### config.mk
export PLATFORM = ihp-sg13g2
export DESIGN_NAME = fsm1011_seq_ctrl
export DESIGN_NICKNAME = d
export VERILOG_FILES = /design/src/rtl/fsm1011_seq_ctrl.sv
export SDC_FILE = /design/constraint.sdc
export NUM_CORES = 1
export LEC_CHECK = 0
export BUFFER_PORTS_ARGS = -buffer_cell sg13g2_buf_2
export CAP_MARGIN = 20
export CORE_MARGIN = 20
export CORE_UTILIZATION = 45
export CTS_BUF_LIST = sg13g2_buf_8
export CTS_CLUSTER_SIZE = 5
export DETAILED_ROUTE_END_ITERATION = 8
export GPL_ROUTABILITY_DRIVEN = 1
export GPL_TIMING_DRIVEN = 0
export PLACE_DENSITY_LB_ADDON = 0.1
export RECOVER_POWER = 25
export SETUP_SLACK_MARGIN = 0.2
export SLEW_MARGIN = 10
export SYNTH_ARGS = -nofsm -noshare
export SYNTH_HDL_FRONTEND = slang
export SYNTH_SLANG_ARGS = --single-unit
### constraint.sdc
create_clock -name clk -period 3.3 [get_ports clk]
set_clock_uncertainty 0.1 [all_clocks]
set_input_delay 0.825 -clock clk [delete_from_list [all_inputs] [get_ports clk]]
set_output_delay 0.825 -clock clk [all_outputs]
set_load 0.005 [all_outputs]
### src/rtl/fsm1011_seq_ctrl.sv
// fsm1011_seq_ctrl: accepts an 8-bit word and scans it MSB-first through a
// Mealy "1011" detector, one bit per clock. It counts the matches and
// presents the count with a valid/ready handshake.
module fsm1011_seq_ctrl (
  input  logic       clk,
  input  logic       rst,
  input  logic       in_valid,
  output logic       in_ready,
  input  logic [7:0] in_data,
  input  logic       cfg_overlap,
  input  logic       cfg_carry,
  output logic       out_valid,
  input  logic       out_ready,
  output logic [3:0] out_count,
  output logic       out_hit,
  output logic       ser_x,
  output logic       ser_y
);

  typedef enum logic [1:0] {IDLE, SHIFT, DONE} ctrl_e;
  typedef enum logic [1:0] {S0, S1, S10, S101} det_e;

  ctrl_e      state, state_nx;
  det_e       det, det_nx;
  logic [7:0] data_q;
  logic       ovl_q;
  logic [2:0] idx;
  logic [3:0] cnt;
  logic       accept;

  // Controller state register.
  always_ff @(posedge clk or negedge rst) begin
    if (!rst) state <= IDLE;
    else      state <= state_nx;
  end

  // Controller next state and handshake decode.
  always_comb begin
    state_nx = state;
    accept   = 1'b0;
    case (state)
      IDLE:  if (in_valid) begin
               accept   = 1'b1;
               state_nx = SHIFT;
             end
      SHIFT: if (idx == 3'd0) state_nx = DONE;
      DONE:  if (out_ready) state_nx = IDLE;
      default: state_nx = IDLE;
    endcase
  end

  // Output decode. in_ready is gated by reset because the reset state is
  // IDLE, but the block must not advertise readiness while reset is held.
  always_comb begin
    in_ready  = (state == IDLE) && rst;
    out_valid = (state == DONE);
    out_count = cnt;
    out_hit   = (cnt != 4'd0);
  end

  // Detector state register.
  always_ff @(posedge clk or negedge rst) begin
    if (!rst) det <= S0;
    else      det <= det_nx;
  end

  // Mealy "1011" detector. It advances only while shifting. On accept it is
  // cleared unless the new word asks to carry the state over.
  always_comb begin
    det_nx = det;
    ser_y  = 1'b0;
    ser_x  = (state == SHIFT) ? data_q[idx] : 1'b0;
    if (accept && !cfg_carry) begin
      det_nx = S0;
    end else if (state == SHIFT) begin
      case (det)
        S0:   det_nx = ser_x ? S1 : S0;
        S1:   det_nx = ser_x ? S1 : S10;
        S10:  det_nx = ser_x ? S101 : S0;
        S101: begin
          if (ser_x) begin
            ser_y  = 1'b1;
            det_nx = ovl_q ? S1 : S0;
          end else begin
            det_nx = S10;
          end
        end
        default: det_nx = S0;
      endcase
    end
  end

  // Word capture, bit index and match counter.
  always_ff @(posedge clk or negedge rst) begin
    if (!rst) begin
      data_q <= 8'd0;
      ovl_q  <= 1'b0;
      idx    <= 3'd7;
      cnt    <= 4'd0;
    end else if (accept) begin
      data_q <= in_data;
      ovl_q  <= cfg_overlap;
      idx    <= 3'd7;
      cnt    <= 4'd0;
    end else if (state == SHIFT) begin
      idx <= idx - 3'd1;
      // An 8-bit word holds at most three matches, so this guard never
      // limits the count. It keeps the counter from wrapping regardless.
      if (ser_y && cnt != 4'hF) cnt <= cnt + 4'd1;
    end
  end

endmodule

### After elaboration in Yosys (flattened, before gate mapping)

Cells that the tools add are included.

| word-level totals | value |
|---|---|
| register bits after elaboration | 20 |
| bits in latches | 0 |
| bits in writable memories | 0 |
| ROM bits | 0 |
| input bits | 14 |
| output and inout port bits | 9 |
| logic and storage cells | 57 |
| memories kept | 0 |

| cells by class | value |
|---|---|
| $add $sub $neg | 2 |
| $mul | 0 |
| divide/modulo/power cells | 0 |
| magnitude comparators | 1 |
| equal/unequal tests | 9 |
| shift operators | 0 |
| multiplexer cells | 26 |
| bitwise logic cells | 0 |
| reduce and logical (&&, ||, !) cells | 13 |

Operators with widths:

| operator | count |
|---|---|
| $mux W2 | 8 |
| $mux W4 | 3 |
| $mux W1 | 10 |
| $pmux W2 S4 | 1 |
| $eq A2 B2 Y1 const B | 3 |
| $mux W3 | 2 |
| $pmux W2 S3 | 1 |
| $reduce_bool A2 Y1 | 3 |
| $add A4 B1 Y4 const B | 1 |
| $eq A2 B1 Y1 const B | 2 |
| $logic_not A2 Y1 | 2 |
| $lt A3 B4 Y1 const B | 1 |
| $ne A2 B2 Y1 const B | 2 |
| $ne A4 B4 Y1 const B | 1 |
| $reduce_bool A4 Y1 | 1 |
| $bmux W1 S3 | 1 |
| $logic_and A1 B1 Y1 | 3 |
| $logic_not A3 Y1 | 1 |
| $reduce_and A3 Y1 | 1 |
| $sub A3 B1 Y3 const B | 1 |
| $ne A2 B1 Y1 const B | 1 |
| $reduce_and A2 Y1 | 1 |
| $logic_not A1 Y1 | 1 |

### Longest topological paths before layout

Gate-level depths: netlist of run 1.

| depth | value |
|---|---|
| depth in word-level cells | 11 |
| gate-level depth with buffers | 6 |
| depth with buffers taken out | 4 |

### Least setup slack after synthesis of run 1

No wires, ideal clock.

| path | value |
|---|---|
| path kind | input port to output port |
| start | input port rst |
| end | output port in_ready |
| data arrival time | 896 ps |
| required time | 2375 ps |
| setup slack | 1479 ps |
| cell stages on the path | 1 |
| path buffers | 0 |
| cells stage by stage | and2_1 |

| between the ends | value |
|---|---|
| word-level cells in the longest chain between the ends | 1 |

Ends and longest elaborated chain:

| what | line | source |
|---|---|---|
| start, declared | 6 | `input logic rst,` |
| $logic_and A1 B1 Y1 | 55 | `in_ready = (state == IDLE) && rst;` |
| end, declared | 8 | `output logic in_ready,` |

No other way between the ends.

### Final worst setup path of run 1

Ends and elaborated chain as after synthesis.

==> metrics.txt, run 1 <==
Hold Crit Class flip-flop to flip-flop; post-DR wirelength/cell 23.8 microns; RePlAce Congestion 0.495; kind of critical path input port to primary output; Post-Syn Instances 93; cell area after synthesis 1830 sq um; largest net degree at the start of global routing 9; Std-Cell Rows 16; Metal3 WL post-DR about 1400 microns; hold_ws 216 ps; final setup violating endpoints 0; flop-to-flop setup slack 1910 ps; Initial Utilization a little under half; die area 10,800 sq um; setup TNS 0 ps; CP Buf/Inv Count 4; routed wire length between 2000 and 3000 microns; GR Overflow Total 0; VDD IR max 0.00587 V; postcts setup bufs 0; CP delay by family, top buffers and inverters; die height approximately 100 microns; Synth top area share approximately 54%; slowest CP cell buf_1; vias in the first global route 831; Metal2 WL 1540 microns; sequential share of the synthesized area a little over half; crit path DAT 1520 ps; DR iter-0 viols 35; Tapcells 0; critical path, cell by cell buf_2, buf_1, buf_1, and2_1, buf_2; CP max FO 8; post-cts repair resize count 0; slew margin rel. 90.3%; Area Overhead vs Synth 19.5%; Leakage Power 0.114 uW; Syn Area/Cell approximately 20 sq um; commonest cells after routing, fill and taps aside buf_2, dfrbpq_1, mux2_1; worst-case clock buffer depth 2; Synth Net Count 107; WP data required about 2400 ps; Slew Viols, Final 0; Skew-Pair Late Insertion Delay 140 ps; min Tclk post-route 2440 ps; commonest non-fill, non-tap cell in the layout buf_2; drt drc 0; measured slew at the worst slew-check pin 244 ps; Pwr Total 999 uW; Root Driver buf_8; Psw between 200 and 250 uW; CP Capture Type primary output; vias 759; Routed Antenna Nets 0; max incr delay on CP 250 ps; Via density 6.02; Worst-path clk slew 20 ps; RSZ-0062 raised after global routing false; main flop type after synthesis dfrbpq_1; Flop pwr share between 50% and 60%; synth top area cells dfrbpq_1, mux2_1, nand3_1; combinational share of power 31.4%; I/O Buffers 22; drt pass-1 iters 4; NumNets Final 142; cts hold-fix bufs 0; Clock Power Share 17.1%; Die W between 100 and 150 microns; Reg-to-Reg Start state[0]$_DFFE_PN0P_; TritonCTS clock tree done; IO Count 23; Tot GR Track Use 4.40%; Tcrit/Tclk final 74.1%; first-pass GRT wire length between 4000 and 5000 microns; H-tree levels 2; wire length on Metal4 56 microns; sw frac 23.4%; max-cap violations 0; Hold Vio Cnt, Final 0; most area-hungry cell type in the Yosys netlist dfrbpq_1; DP Cell Count 121; pwr/cell area 457 nW/um^2; critical path launch point type input port; fin util between 50% and 60%; #FFs+latches synth 20; pins over their fanout limit 0; max frequency roughly 410 MHz; share of layout cells above drive strength 1 24.6%; Finished Layout Cells ~130; status finished clean; Hold Startpoint data_q[4]$_DFFE_PN0P_; Clock Sinks 20; post-DP HPWL 2350 microns; Ys Warns 1; Core ar. around 3800 sq um; initial antenna violation count 0; cell-internal power 765 uW; TritonCTS Buffers 5; ANT cells 0; worst setup path startpoint rst; Distinct cells, synth 25
-- cells by family after synthesis --
| kind of cell | Yosys count | share of synthesized area, % |
|---|---|---|
| xor+xnor | 1 | 0.793 |
| mux | 14 | 15.0 |
| compound gates | 8 | 4.26 |
| simple gates | 40 | 21.0 |
| buf+inv | 10 | 5.45 |
| flops | 20 | 53.5 |
-- path summary, 6_finish.rpt --
check | to | depth (start not counted)
setup / recovery | in_ready | 5
setup reg to reg | data_q[5]$_DFFE_PN0P_ | 6
max in group asynchronous | data_q[7]$_DFFE_PN0P_ | 3
hold / removal | data_q[4]$_DFFE_PN0P_ | 1
min in group asynchronous | out_count[1]$_DFFE_PN0P_ | 2
hold reg to reg | data_q[4]$_DFFE_PN0P_ | 1
-- cells in the mapped netlist, drive strengths merged, types with 2 or more instances --
cell    count
nand2b      3
nand3       8
nor3        3
and2        3
nand3b      2
inv         5
dfrbpq     20
buf         5
o21ai       4
mux2       13
nor2        6
nor2b       2
nand2       7
and4        2
a21oi       3
-- cell type report --
cell class / instances / area, sq um
buffer: 5 / 70.8
inverter: 5 / 27.2
clock buffer: 5 / 118
timing repair buffer: 28 / 241
sequential: 20 / 980
fill: 216 / 1640
multi-input combinational: 63 / 751
-- per-stage QoR --
| stage | setup slack, ps | cell area [sq um] |
|---|---|---|
| 2_1_floorplan | 1480 | 1830 |
| 4_1_cts | 833 | 2190 |
| 5_1_grt | 769 | 2190 |
| 6_report | 856 | 2190 |
| 3_3_place_gp | 1070 | 2030 |
| 3_5_place_dp | 834 | 2070 |
-- metal layers --
| layer | up-vias | GRT usage (%) | share of wire (%) |
|---|---|---|---|
| Metal2 | 335 | 10.7 | 52 |
| Metal3 | 17 | 7.36 | 47 |
| Metal5 | - | 0 | 0 |
| Metal4 | 0 | 0 | 1.9 |
| Metal1 | 407 | - | - |
-- registers in the layout, indices dropped and copies added, names as in the netlist --
name       count
idx            3
out_count      4
det            2
ovl_q          1
data_q         8
state          2
-- power groups by stage --
| stage | combinational, uW | sequential (uW) | clock [uW] |
|---|---|---|---|
| after global routing | 347 | 524 | 184 |
| final | 313 | 515 | 171 |
| after CTS | 316 | 517 | 174 |
| after global placement | 300 | 518 | 0 |
| after detailed placement | 314 | 519 | 0 |
| after floorplan | 238 | 505 | 0 |
Power figures use the tool's default switching activity.
==> run 2: changes to the inputs <==
Clock period 3.3 ns to 2.16 ns, I/O delays scaled along.
==> run 2 against run 1 <==
Against the previous run:
- global-route usage did not move
- critical path type is now flip-flop to primary output
- highest routed layer unchanged
- worst setup slack got worse by 580 ps
- hold slack did not move
- sequential power rose by 53%
- clock-buffer cell count did not move
- cell area barely moved
- clock power rose by 53%
- first-iteration DRC count fell by 2.9%
- flip-flop and latch count did not move
- via count rose by 0.13%
==> metrics.txt, run 2 (same netlist as run 1, synthesis figures left out) <==
Initial Utilization 47.8% (unchanged); post-DP HPWL 2350 microns (unchanged); Area Overhead vs Synth 19.6% (about the same); TritonCTS Buffers 5 (unchanged); postcts setup bufs 0 (unchanged); share of layout cells above drive strength 1 25.4% (+0.79 points); critical path launch point type flip-flop; max reg flops 8 (unchanged); max-cap violations 0 (unchanged); initial antenna violation count 0 (unchanged); NumNets Final 142 (unchanged); commonest non-fill, non-tap cell in the layout buf_2; GR Overflow Total 0 (unchanged); post-DR wirelength/cell 23.8 microns (+0.37%); Pwr Total 1530 uW (+53%); Hold Vio Cnt, Final 0 (unchanged); min Tclk post-route 1880 ps; largest net degree at the start of global routing 9 (unchanged); Metal3 WL post-DR 1400 microns (+0.36%); ANT cells 0 (unchanged); max frequency 531 MHz; measured slew at the worst slew-check pin 244 ps (+0.119 ps); H-tree levels 2 (unchanged); Highest Signal Layer Metal4; WP data required 1520 ps (-850 ps); Core ar. 3830 sq um (unchanged); worst-case clock buffer depth 2 (unchanged); Die W 104 microns (unchanged); critical path, cell by cell buf_8, mux2_1, mux4_1, buf_8, buf_1, nand2_1, nor2_1, buf_2; Slew Viols, Final 0 (unchanged); max incr delay on CP 180 ps (-70 ps); VDD IR max 0.00897 V (+53%); Via density 6.03 (+0.13%); cell mode on critical path buf_8; CP max FO 8 (unchanged); die area 10,800 sq um (unchanged); first-pass GRT wire length 4910 microns (unchanged); pins over their fanout limit 0 (unchanged); TritonCTS clock tree done; wire length on Metal4 53 microns (-5.4%); routed wire length 3000 microns (+0.37%); RePlAce Congestion 0.495 (unchanged); final setup violating endpoints 0 (unchanged); commonest cells after routing, fill and taps aside buf_2, dfrbpq_1, mux2_1; Metal2 WL 1550 microns (+0.58%); Multi-input gate area 751 sq um (unchanged); Top reg by flops data_q; pwr/cell area 698 nW/um^2 (+53%); slowest CP cell dfrbpq_1; die height 104 microns (unchanged); I/O Buffers 22 (unchanged); Reg area 980 sq um (unchanged); vias in the first global route 831 (unchanged); CP Buf/Inv Count 4 (unchanged); crit path DAT 1240 ps (-280 ps); Post-DP Area 2070 sq um (unchanged); setup TNS 0 ps (unchanged); fill cell count 215 (-0.46%); kind of critical path flip-flop to primary output; RSZ-0062 raised after global routing false; drt pass-1 iters 4 (unchanged); hold_ws 216 ps (unchanged); DR iter-0 viols 34 (-2.9%); Hold Crit Class flip-flop to flip-flop; CP Capture Type primary output; Tapcells 0 (unchanged); Root Driver buf_8; IO Count 23 (unchanged); Std-Cell Rows 16 (unchanged); vias 760 (+0.13%); drt drc 0 (unchanged); Tcrit/Tclk final between 80 and 90%; post-route cell area 2190 sq um (about the same); CP delay by family, top buffers and inverters; Skew-Pair Late Insertion Delay 140 ps (about the same); Leakage Power 0.114 uW (about the same); slew margin rel. 90.3% (about the same); Tot GR Track Use 4.40% (unchanged); fin util 57.1% (about the same); Clock Sinks 20 (unchanged); Worst-path clk slew 30 ps (about the same); Routed Antenna Nets 0 (unchanged); status finished clean
-- run 2: cell count changes in the layout (fill, tap and decap cells not counted) --
cell   before  now
buf_1       9    8
buf_2      22   23
-- run 2: worst register-to-register path, stage delays in order (launching register included) --
cell      delay (ps)
dfrbpq_1         190
nor2_1           140
and2_1           130
buf_1            140
buf_2            140
buf_1            220
mux2_1           210
-- run 2: power by group --
| part | switching [uW] | internal [uW] | total, uW |
|---|---|---|---|
| sequential | 70.6 | 717 | 787 |
| combinational | 198 | 282 | 480 |
| clock | 90.4 | 170 | 261 |
| total | 359 | 1170 | 1530 |
-- run 2: layer usage --
layer / vias up / track usage, %
Metal5: - / 0
Metal4: 0 / 0
Metal3: 15 / 7.36
Metal2: 338 / 10.7
Metal1: 407 / -
-- run 2: per-stage QoR --
stage               setup slack, ps  cells
floorplan                       724     93
finish                          277    126
detailed placement              264    121
CTS                             263    126
global placement                501    115
global route                    204    126
-- run 2: worst paths after layout --
| check | depth (start not counted) | start | slack [ps] | end |
|---|---|---|---|---|
| worst min-delay path | 1 | data_q[4]$_DFFE_PN0P_ | 220 | data_q[4]$_DFFE_PN0P_ |
| min in group asynchronous | 2 | rst | 690 | out_count[1]$_DFFE_PN0P_ |
| worst min register to register | 1 | data_q[4]$_DFFE_PN0P_ | 220 | data_q[4]$_DFFE_PN0P_ |
| max in group asynchronous | 3 | rst | 1000 | data_q[7]$_DFFE_PN0P_ |
| worst max register to register | 6 | state[0]$_DFFE_PN0P_ | 780 | data_q[5]$_DFFE_PN0P_ |
| worst max-delay path | 8 | idx[2]$_DFFE_PN1P_ | 280 | ser_y |
-- run 2: final cells by class --
cell class | instances | area share, %
multi-input cells | 63 | 34.3
inverters | 5 | 1.24
plain buffers | 5 | 3.23
flip-flops and latches | 20 | 44.7
clock buffers | 5 | 5.39
repair buffers | 28 | 11.1
-- run 2: what timing repair did --
item | CTS | global route
hold buffers | 0 | 0
endpoints found under the setup margin | 0 | 1
resized for setup | 0 | 1
==> run 3: changes to the inputs <==
--- a/constraint.sdc
+++ b/constraint.sdc
@@ -4,2 +4,2 @@
 set_output_delay 0.54 -clock clk [all_outputs]
-set_load 0.005 [all_outputs]
+set_load 0.05 [all_outputs]
==> run 3 against run 2 <==
Against the previous run:
- total power up 6.6%
- highest routed layer unchanged
- maximum frequency up 0.47%
- combinational power up 21%
- largest power group unchanged
- sequential share of layout area down 0.11 points
- flip-flop and latch count unchanged
- wire length up 1.4%
==> metrics.txt, run 3 (same netlist as run 1, synthesis figures left out) <==
status finished clean; Core ar. 3830 sq um (unchanged); max frequency 534 MHz (+0.47%); vias in the first global route 831 (unchanged); RSZ-0062 raised after global routing false; DP Cell Count 121 (unchanged); H-tree levels 2 (unchanged); critical path endpoint in_ready; worst setup path startpoint rst; RePlAce Congestion 0.495 (unchanged); commonest non-fill, non-tap cell in the layout buf_2; min Tclk post-route 1870 ps (-8.86 ps); die area 10,800 sq um (unchanged); flop-to-flop setup slack 780 ps (about the same); I/O Buffers 22 (unchanged); Finished Layout Cells 126 (unchanged); Pwr Total 1630 uW (+6.6%); hold_ws 216 ps (-0.00100 ps); CP Capture Type primary output; Tcrit/Tclk final 86.8% (-0.41 points); TritonCTS Buffers 5 (unchanged); routed wire length 3050 microns (+1.4%); final setup violating endpoints 0 (unchanged); Hold Vio Cnt, Final 0 (unchanged); post-cts repair resize count 1 (+1); max reg flops 8 (unchanged); VDD IR max 0.00480 V (-46%); Worst-path clk slew 20 ps (about the same); Metal2 WL 1580 microns (+2.1%); Post-DP Area 2070 sq um (unchanged); Via density 6.00 (-0.53%); critical path, cell by cell buf_2, buf_1, buf_2, and2_1, buf_2; critical path launch point type input port; pins over their fanout limit 0 (unchanged); GR Overflow Total 0 (unchanged); share of layout cells above drive strength 1 27.0% (+1.6 points); post-route cell area 2200 sq um (+0.25%); kind of critical path input port to primary output; WP data required 1520 ps (about the same); Routed Antenna Nets 0 (unchanged); Std-Cell Rows 16 (unchanged); cts hold-fix bufs 0 (unchanged); CP delay by family, top buffers and inverters; vias 756 (-0.53%); max incr delay on CP 200 ps (+20 ps); DR iter-0 viols 35 (+2.9%); Slew Viols, Final 0 (unchanged); Skew-Pair Late Insertion Delay 140 ps (about the same); Reg-to-Reg Start state[0]$_DFFE_PN0P_; hold path depth 1 (unchanged); Initial Utilization 47.8% (unchanged); post-DP HPWL 2350 microns (unchanged); TritonCTS clock tree done; die height 104 microns (unchanged); Root Driver buf_8; RR Endpoint data_q[5]$_DFFE_PN0P_; Crit. path cell count 5 (-3); largest net degree at the start of global routing 9 (unchanged); commonest cells after routing, fill and taps aside buf_2, dfrbpq_1, mux2_1; Tot GR Track Use 4.40% (unchanged); drt pass-1 iters 4 (unchanged); setup TNS 0 ps (unchanged); Clock Sinks 20 (unchanged); postcts setup bufs 0 (unchanged); worst-case clock buffer depth 2 (unchanged); Tapcells 0 (unchanged); ANT cells 0 (unchanged); Leakage Power 0.114 uW (-0.55%); crit path DAT 1230 ps (about the same); drt drc 0 (unchanged); CP max FO 8 (unchanged); Metal3 WL post-DR 1400 microns (-0.21%); max-cap violations 0 (unchanged); Top reg by flops data_q; Area Overhead vs Synth 19.9%; Die W 104 microns (unchanged); post-DR wirelength/cell 24.2 microns (+1.4%); R2R depth 6 (unchanged); slew margin rel. 89.5% (-0.78 points); first-pass GRT wire length 4910 microns (unchanged); pwr/cell area 742 nW/um^2 (+6.3%); slowest CP cell buf_2; wire length on Metal4 65 microns (+23%); cell mode on critical path buf_2; IO Count 23 (unchanged); Hold Crit Class flip-flop to flip-flop; NumNets Final 142 (unchanged); initial antenna violation count 0 (unchanged); measured slew at the worst slew-check pin 263 ps (+19.6 ps); CP Buf/Inv Count 4 (unchanged)
==> run 3: cell types whose count changed in the layout (fill, tap and decap cells not counted) <==
cell	change
nand2_2	+1
buf_2	+1
nand2_1	-1
buf_1	-1
==> run 3: worst min path at each step <==
stage / startpoint / slack (ps) / end
after floorplan: det[0]$_DFFE_PN0P_ / 190 / det[0]$_DFFE_PN0P_
after global placement: data_q[3]$_DFFE_PN0P_ / 210 / data_q[3]$_DFFE_PN0P_
after detailed placement: data_q[3]$_DFFE_PN0P_ / 210 / data_q[3]$_DFFE_PN0P_
after CTS: data_q[6]$_DFFE_PN0P_ / 220 / data_q[6]$_DFFE_PN0P_
after global routing: data_q[3]$_DFFE_PN0P_ / 230 / data_q[3]$_DFFE_PN0P_
final: data_q[4]$_DFFE_PN0P_ / 220 / data_q[4]$_DFFE_PN0P_
==> run 3: power breakdown <==
group,switching [uW],internal (uW)
Sequential,71.0,717
Clock,90.3,170
Combinational,289,292
Total,450,1180
==> run 3: final cells by class <==
type | count | area [sq um]
flip-flops and latches | 20 | 980
plain buffers | 5 | 70.8
fillers | 216 | 1640
inverters | 5 | 27.2
clock buffers | 5 | 118
repair buffers | 28 | 245
multi-input cells | 63 | 755
==> run 3: metal layers <==
metal	global-route usage, %	vias up	part of all wire (%)
Metal5	0	-	0
Metal4	0	0	2.1
Metal3	7.36	13	46
Metal2	10.7	336	52
Metal1	-	407	-
==> run 3: through the flow <==
stage               worst slack, ps  util [%]
finish                          286      57.3
global route                    217      57.3
detailed placement              195      54.1
floorplan                       462         -
CTS                             202      57.2
global placement                432      53.0
